This run uses the ASAP7 PDK with modified .lib files. The gates' delay, capacitance and power values were changed, so the results differ from those of the original ASAP7. The other PDK files (.lef, .gds, wire RC) are unchanged.

File: config.mk
export PLATFORM = asap7
export DESIGN_NAME = light_arbiter
export DESIGN_NICKNAME = d
export VERILOG_FILES = /design/src/rtl/light_arbiter.sv
export SDC_FILE = /design/constraint.sdc
export NUM_CORES = 1
export LEC_CHECK = 0
export BUFFER_PORTS_ARGS = -buffer_cell BUFx2_ASAP7_75t_R
export CAP_MARGIN = 10
export CORE_MARGIN = 1
export CORE_UTILIZATION = 45
export CORNER = TC
export DETAILED_ROUTE_END_ITERATION = 6
export PLACE_DENSITY_LB_ADDON = 0.25
export SYNTH_ARGS = -nofsm -noshare
export SYNTH_HDL_FRONTEND = slang
export SYNTH_SLANG_ARGS = --single-unit
export TC_NLDM_LIB_FILES = /design/modified/asap7sc7p5t_AO_RVT_TT_nldm_211120.lib /design/modified/asap7sc7p5t_INVBUF_RVT_TT_nldm_220122.lib /design/modified/asap7sc7p5t_OA_RVT_TT_nldm_211120.lib /design/modified/asap7sc7p5t_SIMPLE_RVT_TT_nldm_211120.lib /design/modified/asap7sc7p5t_SEQ_RVT_TT_nldm_220123.lib
File: constraint.sdc
# times in ps, capacitances in fF
create_clock -name clk -period 850 [get_ports clk]
set_input_delay 170 -clock clk [delete_from_list [all_inputs] [get_ports clk]]
set_output_delay 170 -clock clk [all_outputs]
set_load 1 [all_outputs]
File: src/rtl/light_arbiter.sv
// light_arbiter: occupancy-driven room lighting with round-robin grants and a cap on lit rooms.
// Optional denial statistic is built only when LIGHT_ARBITER_STATS_EN is defined.
//
// state  | meaning
// IDLE   | no room lit (count == 0)
// ACTIVE | some rooms lit, below the cap (0 < count < MAX_ON)
// FULL   | cap reached (count == MAX_ON), new candidates are denied
module light_arbiter #(
    parameter int N_ROOMS = 8,
    parameter int MAX_ON  = 4,
    parameter int HOLD    = 9
) (
    input  logic                          clk,
    input  logic                          rst,
    input  logic [N_ROOMS-1:0]            rooms,
    output logic [N_ROOMS-1:0]            lightson,
    output logic [4*N_ROOMS-1:0]          countdown,
    output logic [$clog2(N_ROOMS+1)-1:0]  count,
    output logic                          full,
    output logic                          grant_valid,
    output logic [$clog2(N_ROOMS)-1:0]    grant_idx,
    output logic [7:0]                    deny_count
);

    localparam int CW = $clog2(N_ROOMS + 1);
    localparam int IW = $clog2(N_ROOMS);
    localparam int SW = IW + 1;
    localparam logic [CW-1:0] MAX_ON_C = CW'(MAX_ON);
    localparam logic [3:0]    HOLD_C   = 4'(HOLD);
    localparam logic [SW-1:0] N_C      = SW'(N_ROOMS);
    localparam logic [IW-1:0] LAST_C   = IW'(N_ROOMS - 1);

    typedef enum logic [1:0] {
        IDLE   = 2'd0,
        ACTIVE = 2'd1,
        FULL   = 2'd2
    } state_t;

    state_t state_q, state_d;

    logic [N_ROOMS-1:0][3:0] cd_q, cd_d;
    logic [N_ROOMS-1:0]      lit_q, lit_d;
    logic [CW-1:0]           count_q, count_d, lit_after;
    logic [IW-1:0]           rr_q, rr_d;
    logic [IW-1:0]           grant_idx_q, grant_idx_d;
    logic [IW-1:0]           win, idx;
    logic [SW-1:0]           scan;
    logic                    found, grant, grant_valid_q;

    // Timer update first, so releases (1 -> 0) free their slot before the cap test.
    always_comb begin
        cd_d      = cd_q;
        lit_after = '0;
        for (int i = 0; i < N_ROOMS; i++) begin
            if (cd_q[i] != 4'd0) begin
                cd_d[i] = rooms[i] ? HOLD_C : (cd_q[i] - 4'd1);
            end
            if (cd_d[i] != 4'd0) begin
                lit_after = lit_after + CW'(1);
            end
        end

        found = 1'b0;
        win   = '0;
        scan  = '0;
        idx   = '0;
        for (int k = 0; k < N_ROOMS; k++) begin
            scan = {1'b0, rr_q} + SW'(k);
            if (scan >= N_C) begin
                scan = scan - N_C;
            end
            idx = scan[IW-1:0];
            if (!found && rooms[idx] && (cd_q[idx] == 4'd0)) begin
                found = 1'b1;
                win   = idx;
            end
        end

        grant = found && (lit_after < MAX_ON_C);
        if (grant) begin
            cd_d[win] = HOLD_C;
        end
        count_d = lit_after + CW'(grant);

        rr_d        = rr_q;
        grant_idx_d = grant_idx_q;
        if (grant) begin
            rr_d        = (win == LAST_C) ? '0 : (win + IW'(1));
            grant_idx_d = win;
        end

        for (int i = 0; i < N_ROOMS; i++) begin
            lit_d[i] = (cd_d[i] != 4'd0);
        end
    end

    always_comb begin
        state_d = state_q;
        if (count_d == '0) begin
            state_d = IDLE;
        end else if (count_d >= MAX_ON_C) begin
            state_d = FULL;
        end else begin
            state_d = ACTIVE;
        end
    end

    always_ff @(posedge clk or posedge rst) begin
        if (rst) begin
            state_q       <= IDLE;
            cd_q          <= '0;
            lit_q         <= '0;
            count_q       <= '0;
            rr_q          <= '0;
            grant_idx_q   <= '0;
            grant_valid_q <= 1'b0;
        end else begin
            state_q       <= state_d;
            cd_q          <= cd_d;
            lit_q         <= lit_d;
            count_q       <= count_d;
            rr_q          <= rr_d;
            grant_idx_q   <= grant_idx_d;
            grant_valid_q <= grant;
        end
    end

    assign lightson    = lit_q;
    assign countdown   = cd_q;
    assign count       = count_q;
    assign full        = (state_q == FULL);
    assign grant_valid = grant_valid_q;
    assign grant_idx   = grant_idx_q;

`ifdef LIGHT_ARBITER_STATS_EN
    logic [7:0] deny_q, deny_d;

    // A candidate that is not granted can only have lost to the cap.
    always_comb begin
        deny_d = deny_q;
        if (found && !grant && (deny_q != 8'hFF)) begin
            deny_d = deny_q + 8'd1;
        end
    end

    always_ff @(posedge clk or posedge rst) begin
        if (rst) begin
            deny_q <= 8'd0;
        end else begin
            deny_q <= deny_d;
        end
    end

    assign deny_count = deny_q;
`else
    assign deny_count = 8'd0;
`endif

endmodule

File: asap7_excerpts/config.mk
# Excerpt of asap7/config.mk
# The design's config.mk overrides what is set with ?=.
export DONT_USE_CELLS          = *x1p*_ASAP7* *xp*_ASAP7*
export DONT_USE_CELLS          += SDF* ICG*
export MIN_ROUTING_LAYER       ?= M2
export MIN_CLK_ROUTING_LAYER   ?= M4
export MAX_ROUTING_LAYER       ?= M7
File: asap7_excerpts/tech.lef
# Excerpt of asap7/lef/asap7_tech_1x_201209.lef
LAYER M2
  TYPE ROUTING ;
  DIRECTION HORIZONTAL ;
  WIDTH 0.018 ;
  PITCH 0.045 0.036 ;
END M2
LAYER M3
  TYPE ROUTING ;
  DIRECTION VERTICAL ;
  PITCH 0.036 ;
  WIDTH 0.018 ;
END M3
LAYER M4
  TYPE ROUTING ;
  DIRECTION HORIZONTAL ;
  PITCH 0.048 ;
  WIDTH 0.024 ;
END M4
LAYER M5
  TYPE ROUTING ;
  DIRECTION VERTICAL ;
  PITCH 0.048 ;
  WIDTH 0.024 ;
END M5
LAYER M6
  TYPE ROUTING ;
  DIRECTION HORIZONTAL ;
  PITCH 0.064 ;
  WIDTH 0.032 ;
END M6
LAYER M7
  TYPE ROUTING ;
  DIRECTION VERTICAL ;
  PITCH 0.064 ;
  WIDTH 0.032 ;
  TYPE ROUTING ;
  DIRECTION VERTICAL ;
END M7
# Excerpt of asap7/lef/asap7sc7p5t_28_R_1x_220121a.lef
SITE asap7sc7p5t
  CLASS CORE ;
  SIZE 0.054 BY 0.270 ;
END asap7sc7p5t
File: asap7_excerpts/setRC.tcl
# Excerpt of asap7/setRC.tcl
# kohm/um and fF/um, for estimates until the routed wires are extracted.
set_layer_rc -layer M2 -resistance 4.62311E-02 -capacitance 1.84542E-01
set_layer_rc -layer M3 -resistance 3.63251E-02 -capacitance 1.53955E-01
set_layer_rc -layer M4 -resistance 2.03083E-02 -capacitance 1.89434E-01
set_layer_rc -layer M5 -resistance 1.93005E-02 -capacitance 1.71593E-01
set_layer_rc -layer M6 -resistance 1.18619E-02 -capacitance 1.76146E-01
set_layer_rc -layer M7 -resistance 1.25311E-02 -capacitance 1.47030E-01
set_wire_rc -signal -resistance 3.23151E-02 -capacitance 1.73323E-01
set_wire_rc -clock -resistance 5.13971E-02 -capacitance 1.44549E-01
File: asap7_excerpts/modified/cells.lib
/* modified .lib (not the original values) */
/* Excerpt of the modified library that the flow read. It holds, for a selection of cell families,
   the type with the most total area after synthesis (run 1). Some cells of the worst setup path
   after layout (run 1) are included. Some of that path's arcs have their delay table, with only the
   index points near the path's slews and loads. Of an arc's conditions, only those that set its
   delay on the path are kept. The other tables are samples, cut to their first index points. Units
   and nominal conditions, the same in each file, are given once. Everything else is left out. */
/* /design/modified/asap7sc7p5t_AO_RVT_TT_nldm_211120.lib (modified) */
library (asap7sc7p5t_AO_RVT_TT_nldm_211120) {
  delay_model : table_lookup;
  capacitive_load_unit (1,ff);
  leakage_power_unit : "1pW";
  time_unit : "1ps";
  voltage_unit : "1V";
  nom_voltage : 0.7;
  lu_table_template (delay_template_7x7_x1) {
    variable_1 : input_net_transition;
    variable_2 : total_output_net_capacitance;
  }
  cell (AO32x1_ASAP7_75t_R) {
    area : 0.11664;
    leakage_power () {
      value : 91.59;
    }
    pin (Y) {
      direction : output;
      function : "(A1 * A2 * A3) + (B1 * B2)";
      timing () {
        related_pin : "A1";
        timing_sense : positive_unate;
        timing_type : combinational;
        cell_rise (delay_template_7x7_x1) {
          index_1 ("5, 10");
          index_2 ("0.72, 1.44, 2.88");
          values ( \
            "27.4888, 32.0479, 40.0358", \
            "29.0953, 33.7211, 41.706" \
          );
        }
      }
    }
    pin (A1) {
      direction : input;
      capacitance : 0.552639;
    }
    pin (A2) {
      direction : input;
      capacitance : 0.458559;
    }
    pin (A3) {
      direction : input;
      capacitance : 0.51186;
    }
    pin (B1) {
      direction : input;
      capacitance : 0.487356;
    }
    pin (B2) {
      direction : input;
      capacitance : 0.441246;
    }
  }
}
/* /design/modified/asap7sc7p5t_INVBUF_RVT_TT_nldm_220122.lib (modified) */
library (asap7sc7p5t_INVBUF_RVT_TT_nldm_211120) {
  lu_table_template (delay_template_7x7_x1) {
    variable_1 : input_net_transition;
    variable_2 : total_output_net_capacitance;
  }
  power_lut_template (power_template_7x7_x1) {
    variable_1 : input_transition_time;
    variable_2 : total_output_net_capacitance;
  }
  cell (BUFx2_ASAP7_75t_R) {
    area : 0.0729;
    leakage_power () {
      value : 70.9415;
    }
    pin (Y) {
      direction : output;
      function : "A";
      timing () {
        related_pin : "A";
        timing_sense : positive_unate;
        timing_type : combinational;
        cell_rise (delay_template_7x7_x1) {
          index_1 ("5, 10, 20");
          index_2 ("1.44, 2.88, 5.76, 11.52");
          values ( \
            "18.6816, 22.3392, 28.9302, 41.5485", \
            "20.6426, 24.2234, 30.9352, 43.4784", \
            "24.2064, 27.8114, 34.3733, 46.9135" \
          );
        }
      }
    }
    pin (A) {
      direction : input;
      capacitance : 0.577021;
    }
  }
  cell (INVx1_ASAP7_75t_R) {
    area : 0.04374;
    leakage_power () {
      value : 29.6721;
    }
    pin (Y) {
      direction : output;
      function : "!A";
      timing () {
        related_pin : "A";
        timing_sense : negative_unate;
        timing_type : combinational;
        cell_fall (delay_template_7x7_x1) {
          index_1 ("20, 40");
          index_2 ("1.44, 2.88, 5.76");
          values ( \
            "12.9731, 17.8496, 26.8661", \
            "17.2879, 23.8457, 33.9975" \
          );
        }
      }
      internal_power () {
        related_pin : "A";
        rise_power (power_template_7x7_x1) {
          index_1 ("5, 10");
          index_2 ("0.72, 1.44");
          values ( \
            "0.161696, 0.165927", \
            "0.154595, 0.158587" \
          );
        }
      }
    }
    pin (A) {
      direction : input;
      capacitance : 0.929892;
    }
  }
}
/* /design/modified/asap7sc7p5t_OA_RVT_TT_nldm_211120.lib (modified) */
library (asap7sc7p5t_OA_RVT_TT_nldm_211120) {
  lu_table_template (delay_template_7x7_x1) {
    variable_1 : input_net_transition;
    variable_2 : total_output_net_capacitance;
  }
  power_lut_template (power_template_7x7_x1) {
    variable_1 : input_transition_time;
    variable_2 : total_output_net_capacitance;
  }
  cell (OA21x2_ASAP7_75t_R) {
    area : 0.10206;
    leakage_power () {
      value : 103.137;
    }
    pin (Y) {
      direction : output;
      function : "(A1 * B) + (A2 * B)";
      timing () {
        related_pin : "A2";
        timing_sense : positive_unate;
        timing_type : combinational;
        cell_fall (delay_template_7x7_x1) {
          index_1 ("20, 40, 80");
          index_2 ("2.88, 5.76");
          values ( \
            "25.3813, 29.9737", \
            "30.2122, 34.824", \
            "37.3014, 42.0754" \
          );
        }
      }
      internal_power () {
        related_pin : "B";
        when : "(!A1 * A2)";
        rise_power (power_template_7x7_x1) {
          index_1 ("5, 10");
          index_2 ("1.44, 2.88, 5.76");
          values ( \
            "0.209391, 0.21951, 0.229776", \
            "0.204927, 0.214741, 0.225269" \
          );
        }
      }
    }
    pin (A1) {
      direction : input;
      capacitance : 0.576871;
    }
    pin (A2) {
      direction : input;
      capacitance : 0.608287;
    }
    pin (B) {
      direction : input;
      capacitance : 0.59556;
    }
  }
}
/* /design/modified/asap7sc7p5t_SIMPLE_RVT_TT_nldm_211120.lib (modified) */
library (asap7sc7p5t_SIMPLE_RVT_TT_nldm_211120) {
  lu_table_template (delay_template_7x7_x1) {
    variable_1 : input_net_transition;
    variable_2 : total_output_net_capacitance;
  }
  cell (AND3x1_ASAP7_75t_R) {
    area : 0.08748;
    leakage_power () {
      value : 46.3496;
    }
    pin (Y) {
      direction : output;
      function : "(A * B * C)";
      timing () {
        related_pin : "A";
        timing_sense : positive_unate;
        timing_type : combinational;
        cell_fall (delay_template_7x7_x1) {
          index_1 ("40, 80, 160, 320");
          index_2 ("1.44, 2.88");
          values ( \
            "27.1248, 32.2941", \
            "33.7417, 39.0297", \
            "42.4548, 47.9995", \
            "53.8496, 59.8942" \
          );
        }
      }
    }
    pin (A) {
      direction : input;
      capacitance : 0.878735;
    }
    pin (B) {
      direction : input;
      capacitance : 0.823992;
    }
    pin (C) {
      direction : input;
      capacitance : 0.822912;
    }
  }
  cell (FAx1_ASAP7_75t_R) {
    area : 0.20412;
    leakage_power () {
      value : 108.216;
    }
    pin (CON) {
      direction : output;
      function : "(!A * !B) + (!A * !CI) + (!B * !CI)";
    }
    pin (SN) {
      direction : output;
      function : "(A * B * !CI) + (A * !B * CI) + (!A * B * CI) + (!A * !B * !CI)";
      timing () {
        related_pin : "CI";
        timing_sense : positive_unate;
        timing_type : combinational;
        when : "(!A * B)";
        cell_fall (delay_template_7x7_x1) {
          index_1 ("10, 20, 40");
          index_2 ("2.88, 5.76");
          values ( \
            "53.7224, 90.3972", \
            "55.9294, 92.5072", \
            "60.1608, 96.6158" \
          );
        }
      }
    }
    pin (A) {
      direction : input;
      capacitance : 2.68563;
    }
    pin (B) {
      direction : input;
      capacitance : 2.93516;
    }
    pin (CI) {
      direction : input;
      capacitance : 2.19686;
    }
  }
  cell (NAND2x1_ASAP7_75t_R) {
    area : 0.08748;
    leakage_power () {
      value : 31.9324;
    }
    pin (Y) {
      direction : output;
      function : "(!A) + (!B)";
    }
    pin (A) {
      direction : input;
      capacitance : 1.22783;
    }
    pin (B) {
      direction : input;
      capacitance : 1.22801;
    }
  }
  cell (NAND3x1_ASAP7_75t_R) {
    area : 0.16038;
    pin (Y) {
      direction : output;
      function : "(!A) + (!B) + (!C)";
      timing () {
        related_pin : "B";
        timing_sense : negative_unate;
        timing_type : combinational;
        cell_rise (delay_template_7x7_x1) {
          index_1 ("20, 40, 80");
          index_2 ("0.72, 1.44");
          values ( \
            "20.5232, 24.0985", \
            "27.6176, 32.144", \
            "37.9659, 43.9422" \
          );
        }
      }
    }
    pin (A) {
      direction : input;
      capacitance : 1.60404;
    }
    pin (B) {
      direction : input;
      capacitance : 1.56281;
    }
    pin (C) {
      direction : input;
      capacitance : 1.49792;
    }
  }
  cell (NOR2x1_ASAP7_75t_R) {
    area : 0.08748;
    leakage_power () {
      value : 36.9283;
    }
    pin (Y) {
      direction : output;
      function : "(!A * !B)";
      timing () {
        related_pin : "A";
        timing_sense : negative_unate;
        timing_type : combinational;
        cell_rise (delay_template_7x7_x1) {
          index_1 ("5, 10, 20");
          index_2 ("0.72, 1.44");
          values ( \
            "9.97086, 12.985", \
            "11.5862, 14.6242", \
            "14.151, 17.5314" \
          );
        }
      }
    }
    pin (A) {
      direction : input;
      capacitance : 1.02139;
    }
    pin (B) {
      direction : input;
      capacitance : 1.03752;
    }
  }
  cell (OR3x1_ASAP7_75t_R) {
    area : 0.08748;
    leakage_power () {
      value : 56.3083;
    }
    pin (Y) {
      direction : output;
      function : "(A) + (B) + (C)";
      timing () {
        related_pin : "C";
        timing_sense : positive_unate;
        timing_type : combinational;
        cell_fall (delay_template_7x7_x1) {
          index_1 ("20, 40");
          index_2 ("11.52, 23.04");
          values ( \
            "82.0299, 125.845", \
            "86.4465, 130.239" \
          );
        }
      }
    }
    pin (A) {
      direction : input;
      capacitance : 0.733471;
    }
    pin (B) {
      direction : input;
      capacitance : 0.685797;
    }
    pin (C) {
      direction : input;
      capacitance : 0.686152;
    }
  }
  cell (TIEHIx1_ASAP7_75t_R) {
    area : 0.04374;
    leakage_power () {
      value : 0.587478;
    }
    pin (H) {
      direction : output;
      function : "1";
    }
  }
  cell (XNOR2x2_ASAP7_75t_R) {
    area : 0.16038;
    pin (Y) {
      direction : output;
      function : "(A * B) + (!A * !B)";
      timing () {
        related_pin : "B";
        timing_sense : negative_unate;
        timing_type : combinational;
        when : "!A";
        cell_fall (delay_template_7x7_x1) {
          index_1 ("5, 10");
          index_2 ("1.44, 2.88");
          values ( \
            "25.2558, 27.96", \
            "26.3537, 29.0329" \
          );
        }
      }
    }
    pin (A) {
      direction : input;
      capacitance : 1.45898;
    }
    pin (B) {
      direction : input;
      capacitance : 1.41052;
    }
  }
  cell (XOR2x2_ASAP7_75t_R) {
    area : 0.16038;
    leakage_power () {
      value : 114.862;
    }
    pin (Y) {
      direction : output;
      function : "(A * !B) + (!A * B)";
    }
    pin (A) {
      direction : input;
      capacitance : 1.38126;
    }
    pin (B) {
      direction : input;
      capacitance : 1.45805;
    }
  }
}
/* /design/modified/asap7sc7p5t_SEQ_RVT_TT_nldm_220123.lib (modified) */
library (asap7sc7p5t_SEQ_RVT_TT_nldm_220123) {
  lu_table_template (delay_template_7x7) {
    variable_1 : input_net_transition;
    variable_2 : total_output_net_capacitance;
  }
  power_lut_template (passive_power_template_7x1) {
    variable_1 : input_transition_time;
  }
  cell (DFFASRHQNx1_ASAP7_75t_R) {
    area : 0.37908;
    leakage_power () {
      value : 204.874;
    }
    pin (QN) {
      direction : output;
      function : "IQN";
      timing () {
        related_pin : "CLK";
        timing_sense : non_unate;
        timing_type : rising_edge;
        cell_rise (delay_template_7x7) {
          index_1 ("5, 10");
          index_2 ("0.72, 1.44, 2.88");
          values ( \
            "37.4388, 41.225, 47.4512", \
            "38.6978, 42.4828, 48.7132" \
          );
        }
      }
    }
    pin (CLK) {
      direction : input;
      capacitance : 0.50456;
      internal_power () {
        when : "(!D * !RESETN * !SETN * !QN)";
        rise_power (passive_power_template_7x1) {
          index_1 ("5, 10, 20");
          values ( \
            "0.253663, 0.250903, 0.246267" \
          );
        }
      }
    }
    pin (D) {
      direction : input;
      capacitance : 0.61223;
    }
    pin (RESETN) {
      direction : input;
      capacitance : 0.806371;
    }
    pin (SETN) {
      direction : input;
      capacitance : 1.1766;
    }
    ff (IQN,IQNN) {
      clear : "!SETN";
      clocked_on : "CLK";
      next_state : "!D";
      preset : "!RESETN";
    }
  }
}
(results with the modified .lib)
== Word-level counts from Yosys, hierarchy flattened ==
Cells that the tools add are included.
Cells by class
  $add $sub $neg: 32
  order comparisons: 20
  eq/ne operators: 2
  multiplexer cells: 86
  bitwise gates (word level): 3
  reduce and logical (&&, ||, !) cells: 57
Operators by type and width (number)
  2-to-1 mux 4 bit: 32
  binary-select mux 4 bit (select 3 bit): 8
  nonzero test 4 bit: 24
  2-to-1 mux 3 bit: 17
  logical NOT 4 bit: 9
  < comparator 3 x 4 -> 1 bit, second input constant: 9
  2-to-1 mux 32 bit: 1
  subtractor 4 x 1 -> 4 bit, second input constant: 8
  adder 4 x 1 -> 4 bit, second input constant: 7
  greater-or-equal comparator 4 bit, second input constant: 7
  binary-select mux 1 bit (select 3 bit): 8
  subtractor 3 x 1 -> 3 bit, second input constant: 8
  logical AND 1 bit: 17
  2-to-1 mux 1 bit: 17
  adder 3 x 3 -> 4 bit, second input constant: 4
  AND 16 bit: 1
  NOT 16 bit: 1
  bitwise OR 16 bit: 1
  demux 4 bit (select 3 bit): 1
  adder 3 x 2 -> 4 bit, second input constant: 2
  logical NOT 1 bit: 7
  adder 3 x 1 -> 4 bit, second input constant: 1
  adder 4 x 1 -> 4 bit: 1
  greater-or-equal comparator 3 x 4 -> 1 bit, second input constant: 1
  other kinds (7): 8
Storage, ports and cells
  flip-flop bits (word level): 53
  output and inout bits: 57

== Longest topological paths before layout ==
Gate-level depths: netlist (run 1).
  depth in word-level cells: 43
  mapped depth: 17
  gate-level depth less buffers: 14

== Worst setup path before layout (run 1) ==
OpenSTA, ideal clock, no wires.
  kind: input port to flip-flop
  from: input port rooms[2]
  to: register rr_q[2]
  setup time: 20.2 ps
  data arrival time: 653.9 ps
  required time: 829.8 ps
  slack: 175.9 ps
  cell stages on the path: 14
  buffers on the path: 1
  path through: INVx1 OA21x2 XOR2x2 XNOR2x2 FAx1 FAx1 INVx1 FAx1 AND3x1 OR3x1 BUFx6f OR3x2 OR3x2 NAND3x1
Between the ends
  longest elaborated chain between the ends: 34
Ends and longest elaborated chain
  start, declared: RTL line 15  | input logic [N_ROOMS-1:0] rooms,
  branches (longest 34 deep; another with adder 4 x 1 -> 4 bit)
  end signal, assigned: RTL line 122  | rr_q <= rr_d;
  end, declared: RTL line 44  | logic [IW-1:0] rr_q, rr_d;
Several ways; the timed one is not identified. The select of a mux whose other input is x is not followed.
A chain may end at the register's enable or synchronous reset.

== Worst setup path after layout (run 1) ==
Ends and elaborated chain as after synthesis.

== Cells and area after synthesis (run 1), for the excerpt's cell types ==
Instances and area
  DFFASRHQNx1: number 53, total area 20.091 sq um
  OA21x2: number 35, total area 3.572 sq um
  INVx1: number 76, total area 3.324 sq um
  NAND2x1: number 32, total area 2.799 sq um
  AND3x1: number 24, total area 2.100 sq um
  XOR2x2: number 13, total area 2.085 sq um
  OR3x1: number 21, total area 1.837 sq um
  AO32x1: number 13, total area 1.516 sq um
  BUFx2: number 20, total area 1.458 sq um
  NOR2x1: number 15, total area 1.312 sq um
  XNOR2x2: number 7, total area 1.123 sq um
  NAND3x1: number 5, total area 0.802 sq um
  FAx1: number 3, total area 0.612 sq um
  TIEHIx1: number 1, total area 0.044 sq um
  types not in the excerpt (29): number 144, total area 15.674 sq um
  total: number 462, total area 58.349 sq um

== Slew, load and delay along the final worst setup path (run 1) ==
Loads are pin plus wire capacitance. Wire resistance can move a delay away from a plain table lookup.
Start of the path
  kind: input port to flip-flop
  arrival at the input port: 170.0 ps
Arcs
  BUFx2: arc A->Y, transitions rise->rise, input wire delay 0.0 ps, slew at the input 0.1 ps, load capacitance 4.86 fF, arc delay 24.7 ps, output arrival 194.8 ps
  INVx1: arc A->Y, transitions rise->fall, input wire delay 0.5 ps, slew at the input 28.3 ps, load capacitance 4.25 fF, arc delay 24.6 ps, output arrival 219.9 ps
  OA21x2: arc A2->Y, transitions fall->fall, input wire delay 0.5 ps, slew at the input 34.2 ps, load capacitance 4.40 fF, arc delay 31.1 ps, output arrival 251.5 ps
  XOR2x2: arc B->Y, transitions fall->rise, input wire delay 0.3 ps, slew at the input 18.4 ps, load capacitance 1.45 fF, arc delay 27.5 ps, output arrival 279.3 ps
  XNOR2x2: arc B->Y, transitions rise->fall, input wire delay 0.1 ps, slew at the input 9.4 ps, load capacitance 2.60 fF, arc delay 28.2 ps, output arrival 307.6 ps
  FAx1: arc CI->SN, transitions fall->fall, input wire delay 0.3 ps, slew at the input 12.1 ps, load capacitance 3.05 fF, arc delay 55.7 ps, output arrival 363.7 ps
  FAx1: arc B->CON, transitions fall->rise, input wire delay 0.2 ps, slew at the input 63.0 ps, load capacitance 0.96 fF, arc delay 26.7 ps, output arrival 390.6 ps
  INVx1: arc A->Y, transitions rise->fall, input wire delay 0.1 ps, slew at the input 32.2 ps, load capacitance 2.24 fF, arc delay 18.8 ps, output arrival 409.4 ps
  FAx1: arc CI->SN, transitions fall->fall, input wire delay 0.1 ps, slew at the input 22.2 ps, load capacitance 4.07 fF, arc delay 70.3 ps, output arrival 479.9 ps
  AND3x1: arc A->Y, transitions fall->fall, input wire delay 0.3 ps, slew at the input 82.8 ps, load capacitance 2.21 fF, arc delay 36.7 ps, output arrival 516.9 ps
  OR3x1: arc C->Y, transitions fall->fall, input wire delay 0.2 ps, slew at the input 20.7 ps, load capacitance 11.60 fF, arc delay 81.5 ps, output arrival 598.7 ps
  OR3x2: arc A->Y, transitions fall->fall, input wire delay 1.9 ps, slew at the input 103.6 ps, load capacitance 4.21 fF, arc delay 74.9 ps, output arrival 675.5 ps
  OR3x2: arc C->Y, transitions fall->fall, input wire delay 0.3 ps, slew at the input 31.7 ps, load capacitance 5.47 fF, arc delay 59.0 ps, output arrival 734.9 ps
  NAND3x1: arc B->Y, transitions fall->rise, input wire delay 0.3 ps, slew at the input 34.4 ps, load capacitance 0.81 fF, arc delay 26.2 ps, output arrival 761.3 ps
End of the path
  data arrival time: 761.4 ps
  required time: 901.5 ps
  slack: 140.1 ps

(results with the modified .lib)
==> results of run 1 <==
## final cells by class
class / count / area [um^2]
Clock buffer: 7 / 0.9477
Clock inverter: 1 / 0.05832
Fill cell: 699 / 59.79
Inverter: 77 / 3.412
Multi-Input combinational cell: 293 / 31.59
Sequential cell: 53 / 20.09
Tap cell: 82 / 2.391
Tie cell: 61 / 2.668
Timing Repair Buffer: 62 / 4.578
## worst register-to-register path, delay by kind of cell (launching register included)
| family | cells | stage delay [ps] |
|---|---|---|
| adders and majority gates | 3 | 153 |
| and+or+nand+nor | 6 | 322 |
| AOI/OAI and AO/OA | 1 | 27 |
| xor gates and xnor gates | 2 | 48 |
| DFF | 1 | 64 |
| buffers and inverters | 1 | 19 |
## sequential cells by signal (all words and copies together), names as in the netlist
register and count:
grant_valid 1, count 4, state_q 2, lightson 8, rr_q 3, grant_idx 3
countdown 32
## worst min-delay path by stage
stage	startpoint	endpoint	depth (start not counted)
after floorplan	grant_idx[1]	grant_idx[1]	2
after global placement	grant_idx[2]	grant_idx[2]	2
after detailed placement	grant_idx[2]	grant_idx[2]	2
after CTS	grant_idx[2]	grant_idx[2]	2
after global routing	grant_idx[2]	grant_idx[2]	2
final	grant_idx[2]	grant_idx[2]	2
## stage by stage
stage          instance area, um^2  utilization, %
6_report                     65.74           52.37
5_1_grt                      65.74           52.37
4_1_cts                      65.74           52.37
3_5_place_dp                 64.74           51.57
3_3_place_gp                 64.74           51.57
2_1_floorplan                60.93               -
## routing by layer
metal / global-route usage, % / share of wire (%)
M7: 0 / 0
M6: 0 / 0
M5: 2.282 / 3.2
M4: 2.318 / 10
M3: 15.66 / 49
M2: 18.84 / 37
## Yosys cell counts
cell type and number:
OAI22x1 1, DFFASRHQNx1 53, AOI221x1 1, TIEHIx1 1
NAND3x1 5, BUFx3 11, OAI21x1 13, BUFx2 20
AO21x1 17, AND4x1 20, AO31x2 1, AND3x1 24
AO22x1 1, OA211x2 4, OA22x2 2, AND2x4 1
BUFx4f 4, AO32x1 13, AO32x2 1, AO221x1 3
AOI22x1 4, NAND2x1 32, OR3x1 21, TIELOx1 1
XOR2x2 13, AND2x2 20, OA21x2 35, OR3x2 3
FAx1 3, OR4x2 1, NOR3x1 4, OR4x1 4
INVx1 76, AND4x2 2, NOR2x1 15, AOI211x1 2
MAJx2 4, AOI21x1 5, INVx3 1, BUFx6f 2
AND5x1 5, OR2x2 6, XNOR2x2 7
## cell families after synthesis
| family | count (synthesis) | share of synthesized area (%) |
|---|---|---|
| flops | 53 | 34.43 |
| compound gates | 103 | 19.97 |
| buf+inv | 114 | 11.27 |
| other cells | 2 | 0.1499 |
| simple gates | 163 | 26.74 |
| fa+ha+maj | 7 | 1.949 |
| xor+xnor | 20 | 5.497 |
## where the power goes
group,internal [W],total (W),switching [W],leakage (nW)
sequential,0.000109,0.000162,0.0000533,6.64
clock,0.0000173,0.0000434,0.0000262,0.677
combinational,0.000238,0.000473,0.000234,21.3
==> flow_summary.yaml, run 1 <==
status:
  status: "complete, no violations"
grt:
  grt_pass1_vias: 3927
  grt_overflow_total: 0
  grt_max_degree: 54
  grt_pass1_wl_um: 1868
  grt_util_all_layers_pct: 7.981
cts:
  clkSinkCount: 53
  cts_tree: "done"
  clk_latency_ps: 68
  cts.clk_slew.worst_paths_ps: 35
  numCtsBuffers: 5
  post_cts_resized: 0
  cts-root-buf: "BUFx4"
  clock_path_buffers: 2
  cts_setup_buffers: 0
  holdBufCountCts: 0
  h-tree-depth: 2
route:
  drtAntennaViolNets: 0
  wl_m3_um: 571
  drt-wirelength-per-cell_um: 1.829
  drtIter0Drc: 87
  dr.pass1.iters: 4
  wirelength_m2_um: 436
  dr_total_vias: 4367
  drc: 0
  wl_m4_um: 117
  viasPerCell: 6.866
  drt-total-wl_um: 1163
critical_path:
  crit_fanout: 9
  r2r_end: "rr_q[2]"
  crit_start: "rooms[2]"
  crit_cells: 14
  cp_data_arrival_time_ps: 761
  r2r_slack_ps: 201
  critical-path-top-delay-family: "simple AND/OR/NAND/NOR gates"
  cpMostUsedCell: "FAx1"
  rr_worst_depth: 13
  slowest_delay_ps: 82
  critPathCapture: "rr_q[2]"
  r2r_start: "countdown[5]"
  required_ps: 902
  crit_path_top_delay_cell: "OR3x1"
  crit_buf_inv: 3
  critical_path_class: "input pin to flop"
  cp_cell_sequence: "BUFx2 -> INVx1 -> OA21x2 -> XOR2x2 -> XNOR2x2 -> FAx1 -> FAx1 -> INVx1 -> FAx1 -> AND3x1 -> OR3x1 -> OR3x2 -> OR3x2 -> NAND3x1"
  critPathCaptureType: "flop"
  cp-start-kind: "input pin"
logic_synthesis:
  yosys_warnings: 1
  yosysTopAreaCellShare_pct: 34.43
  synth_area_leaders: "DFFASRHQNx1 (34%), OA21x2 (6.1%), INVx1 (5.7%)"
  yosysSeqAreaShare_pct: 34.43
  yosysUniqueCellTypes: 43
  syn-cell-area_um2: 58.35
  ys_ff_latch: 53
  synth_cells: 462
  synth_top_cell_by_area: "DFFASRHQNx1"
  synth_area_per_cell_um2: 0.1263
floorplan:
  initial_core_util_pct: 46.48
  chipHeight_um: 13.39
  fp.coreArea_um2: 125.5
  rows: 41
  ioPinCount: 67
  die_w_um: 13.39
  design.die.area_um2: 179.2
timing:
  setup_viol: 0
  finalHoldViolations: 0
  period_minus_slack_ps: 709.9
  fmax_mhz: 1409
  tightestPinTransition_ps: 211.0
  timing.final.ws_setup_ps: 140.1
  rsz0062_at_grt: "no"
  slew_headroom_pct: 34.07
  timing.hold.ws_ps: 57.68
  skew_ps: 5.390
  period_share_pct: 83.51
  finalSetupTns_ps: 0
  maxSlewViolCount: 0
power_and_ir_drop:
  p_per_area_mw_per_mm2: 10310
  power_w: 0.0006781
  peakVddDrop_mv: 2.435
  p_leak_nw: 28.61
placement:
  numPortBuffers: 58
  gp_congestion: 0.5845
  preCtsSetupSlack_ps: 71.58
  hpwlAfterDp_um: 892.7
  placed_cells: 628
layout:
  fin_nets: 566
  layout_common_cells: "INVx1 (75), BUFx2 (58), DFFASRHQNx1 (53), TIEHIx1 (53), OA21x2 (35)"
  stdcell_count: 636
  syn2layout_area_growth_pct: 12.67
  n_antenna_cell: 0
  drive_above_1_share_pct: 31.05
  layout.cells.most_common: "INVx1"
run:
  cap_violations: 0
worst_hold_path:
  hold_path.class: "flop to flop"
Note: power is estimated with default switching activity, not from simulation.
==> inputs of run 2 (changes only) <==
Clock period 850 ps to 660 ps, I/O delays scaled along.
(results with the modified .lib)
==> run 2 against run 1 <==
Final cell count is 1.1% higher. Global-route usage fell by 0.16 points. Sequential power rose by 30%. Clock power is 21% higher. Power increased by 29%. Sequential cell count stayed put. First-iteration DRC count increased by 34%. Critical path depth down 1. Worst hold slack lost 2.0 ps. Core utilization increased by 0.31 points. Largest cell class unchanged.
==> flow_summary.yaml, run 2 (same netlist as run 1, synthesis figures left out) <==
status:
  status: "complete, no violations"
critical_path:
  critPathCaptureType: "flop"
  cp_data_arrival_time_ps: 668
  cp-start-kind: "flop"
  critical_path_class: "flop to flop"
  crit_buf_inv: 1
  crit_fanout: 8
  cp_cell_sequence: "AND3x1 -> OA21x2 -> XOR2x2 -> XNOR2x2 -> FAx1 -> FAx1 -> INVx1 -> FAx1 -> AND3x1 -> OR3x1 -> OR3x2 -> OR3x1 -> NAND2x1"
  required_ps: 713
  cpMostUsedCell: "FAx1"
  slowest_delay_ps: 73
  critical-path-top-delay-family: "simple AND/OR/NAND/NOR gates"
  crit_path_top_delay_cell: "DFFASRHQNx1"
layout:
  drive_above_1_share_pct: 31.91
  largest_reg_flops: 32
  fin_nets: 573
  layout_common_cells: "INVx1 (75), BUFx2 (58), DFFASRHQNx1 (53), TIEHIx1 (53), OA21x2 (35)"
  layout.cells.most_common: "INVx1"
  fillers: 705
  n_antenna_cell: 0
  syn2layout_area_growth_pct: 13.34
  multiInputGateArea_um2: 31.59
  register_area_um2: 20.09
  utilization_pct: 52.68
placement:
  numPortBuffers: 58
  hpwlAfterDp_um: 901
  gp_congestion: 0.5870
grt:
  grt_util_all_layers_pct: 7.821
  grt_max_degree: 54
  grt_overflow_total: 0
  grt_pass1_vias: 3916
  grt_pass1_wl_um: 1845
cts:
  clock_path_buffers: 2
  post_cts_resized: 0
  h-tree-depth: 2
  cts.clk_slew.worst_paths_ps: 39
  holdBufCountCts: 0
  clkSinkCount: 53
  cts_setup_buffers: 0
  cts-root-buf: "BUFx4"
  numCtsBuffers: 5
  clk_latency_ps: 69
  cts_tree: "done"
run:
  cap_violations: 0
worst_hold_path:
  hold_path.class: "flop to flop"
power_and_ir_drop:
  p_per_area_mw_per_mm2: 13260
  p_leak_nw: 28.86
  peakVddDrop_mv: 3.147
timing:
  setup_viol: 0
  finalSetupTns_ps: 0
  maxSlewViolCount: 0
  period_share_pct: 93.30
  tightestPinTransition_ps: 266.3
  slew_headroom_pct: 16.77
  period_minus_slack_ps: 615.8
  rsz0062_at_grt: "no"
  finalHoldViolations: 0
  skew_ps: 6.327
  fmax_mhz: 1624
floorplan:
  initial_core_util_pct: 46.48
  fp.coreArea_um2: 125.5
  ioPinCount: 67
  chipHeight_um: 13.39
  die_w_um: 13.39
  design.die.area_um2: 179.2
  rows: 41
route:
  dr_total_vias: 4357
  dr.pass1.iters: 3
  drtAntennaViolNets: 0
  drt-wirelength-per-cell_um: 1.796
  drt-total-wl_um: 1155
  drc: 0
  viasPerCell: 6.776
  drtIter0Drc: 117
==> run 2: cell types whose count changed in the layout (fill, tap and decap cells not counted), sizes merged <==
cell  before  now
BUF       69   74
INV       78   80
==> run 2: area by class of cell <==
type                            count  share of cell area (%)
Inverter                           77                   5.159
Tap cell                           82                   3.616
Clock inverter                      3                  0.4189
Multi-Input combinational cell    293                   47.77
Tie cell                           61                   4.034
Sequential cell                    53                   30.38
Clock buffer                        5                  0.7716
Timing Repair Buffer               69                   7.848
==> run 2: per-layer routing <==
layer | vias to the layer above | global-route usage [%] | routed length [um]
M1 | 1682 | - | -
M2 | 2374 | 18.65 | 447
M3 | 256 | 15.57 | 561
M4 | 45 | 1.872 | 109
M5 | 0 | 2.143 | 37
M6 | 0 | 0 | 0
M7 | - | 0 | 0
==> run 2: path summary, 6_finish.rpt <==
path                              start            end  slack [ps]  cells after the start
min in group asynchronous           rst   countdown[9]         129                      2
hold / removal             grant_idx[2]   grant_idx[2]          56                      2
setup reg to reg           countdown[9]   countdown[3]          44                     13
max in group asynchronous           rst  countdown[18]         471                      2
hold reg to reg            grant_idx[2]   grant_idx[2]          56                      2
setup / recovery           countdown[9]   countdown[3]          44                     13
==> run 2: per-stage QoR <==
step                      setup slack, ps  power (W)  cell area (um^2)  std cells  hold WS, ps
after floorplan                     23.92  0.0007531             60.93        521        57.73
after global placement             -10.23  0.0008214             65.35        635        59.98
after detailed placement           -19.84  0.0008277             65.35        635        58.02
after CTS                           48.04  0.0008792             66.13        643        56.00
after global routing                27.05  0.0009092             66.13        643        56.79
final                               44.20  0.0008772             66.13        643        55.69
==> run 2: worst min-delay path: stages (launching register included) <==
cell and delay, ps:
DFFASRHQNx1 44, INVx1 10, OA21x2 19
==> run 2: power by group <==
| part | switching (W) | leakage (nW) | internal [W] |
|---|---|---|---|
| sequential | 0.0000710 | 6.64 | 0.000140 |
| clock | 0.0000378 | 0.503 | 0.0000147 |
| combinational | 0.000302 | 21.7 | 0.000312 |
| total | 0.000410 | 28.9 | 0.000467 |
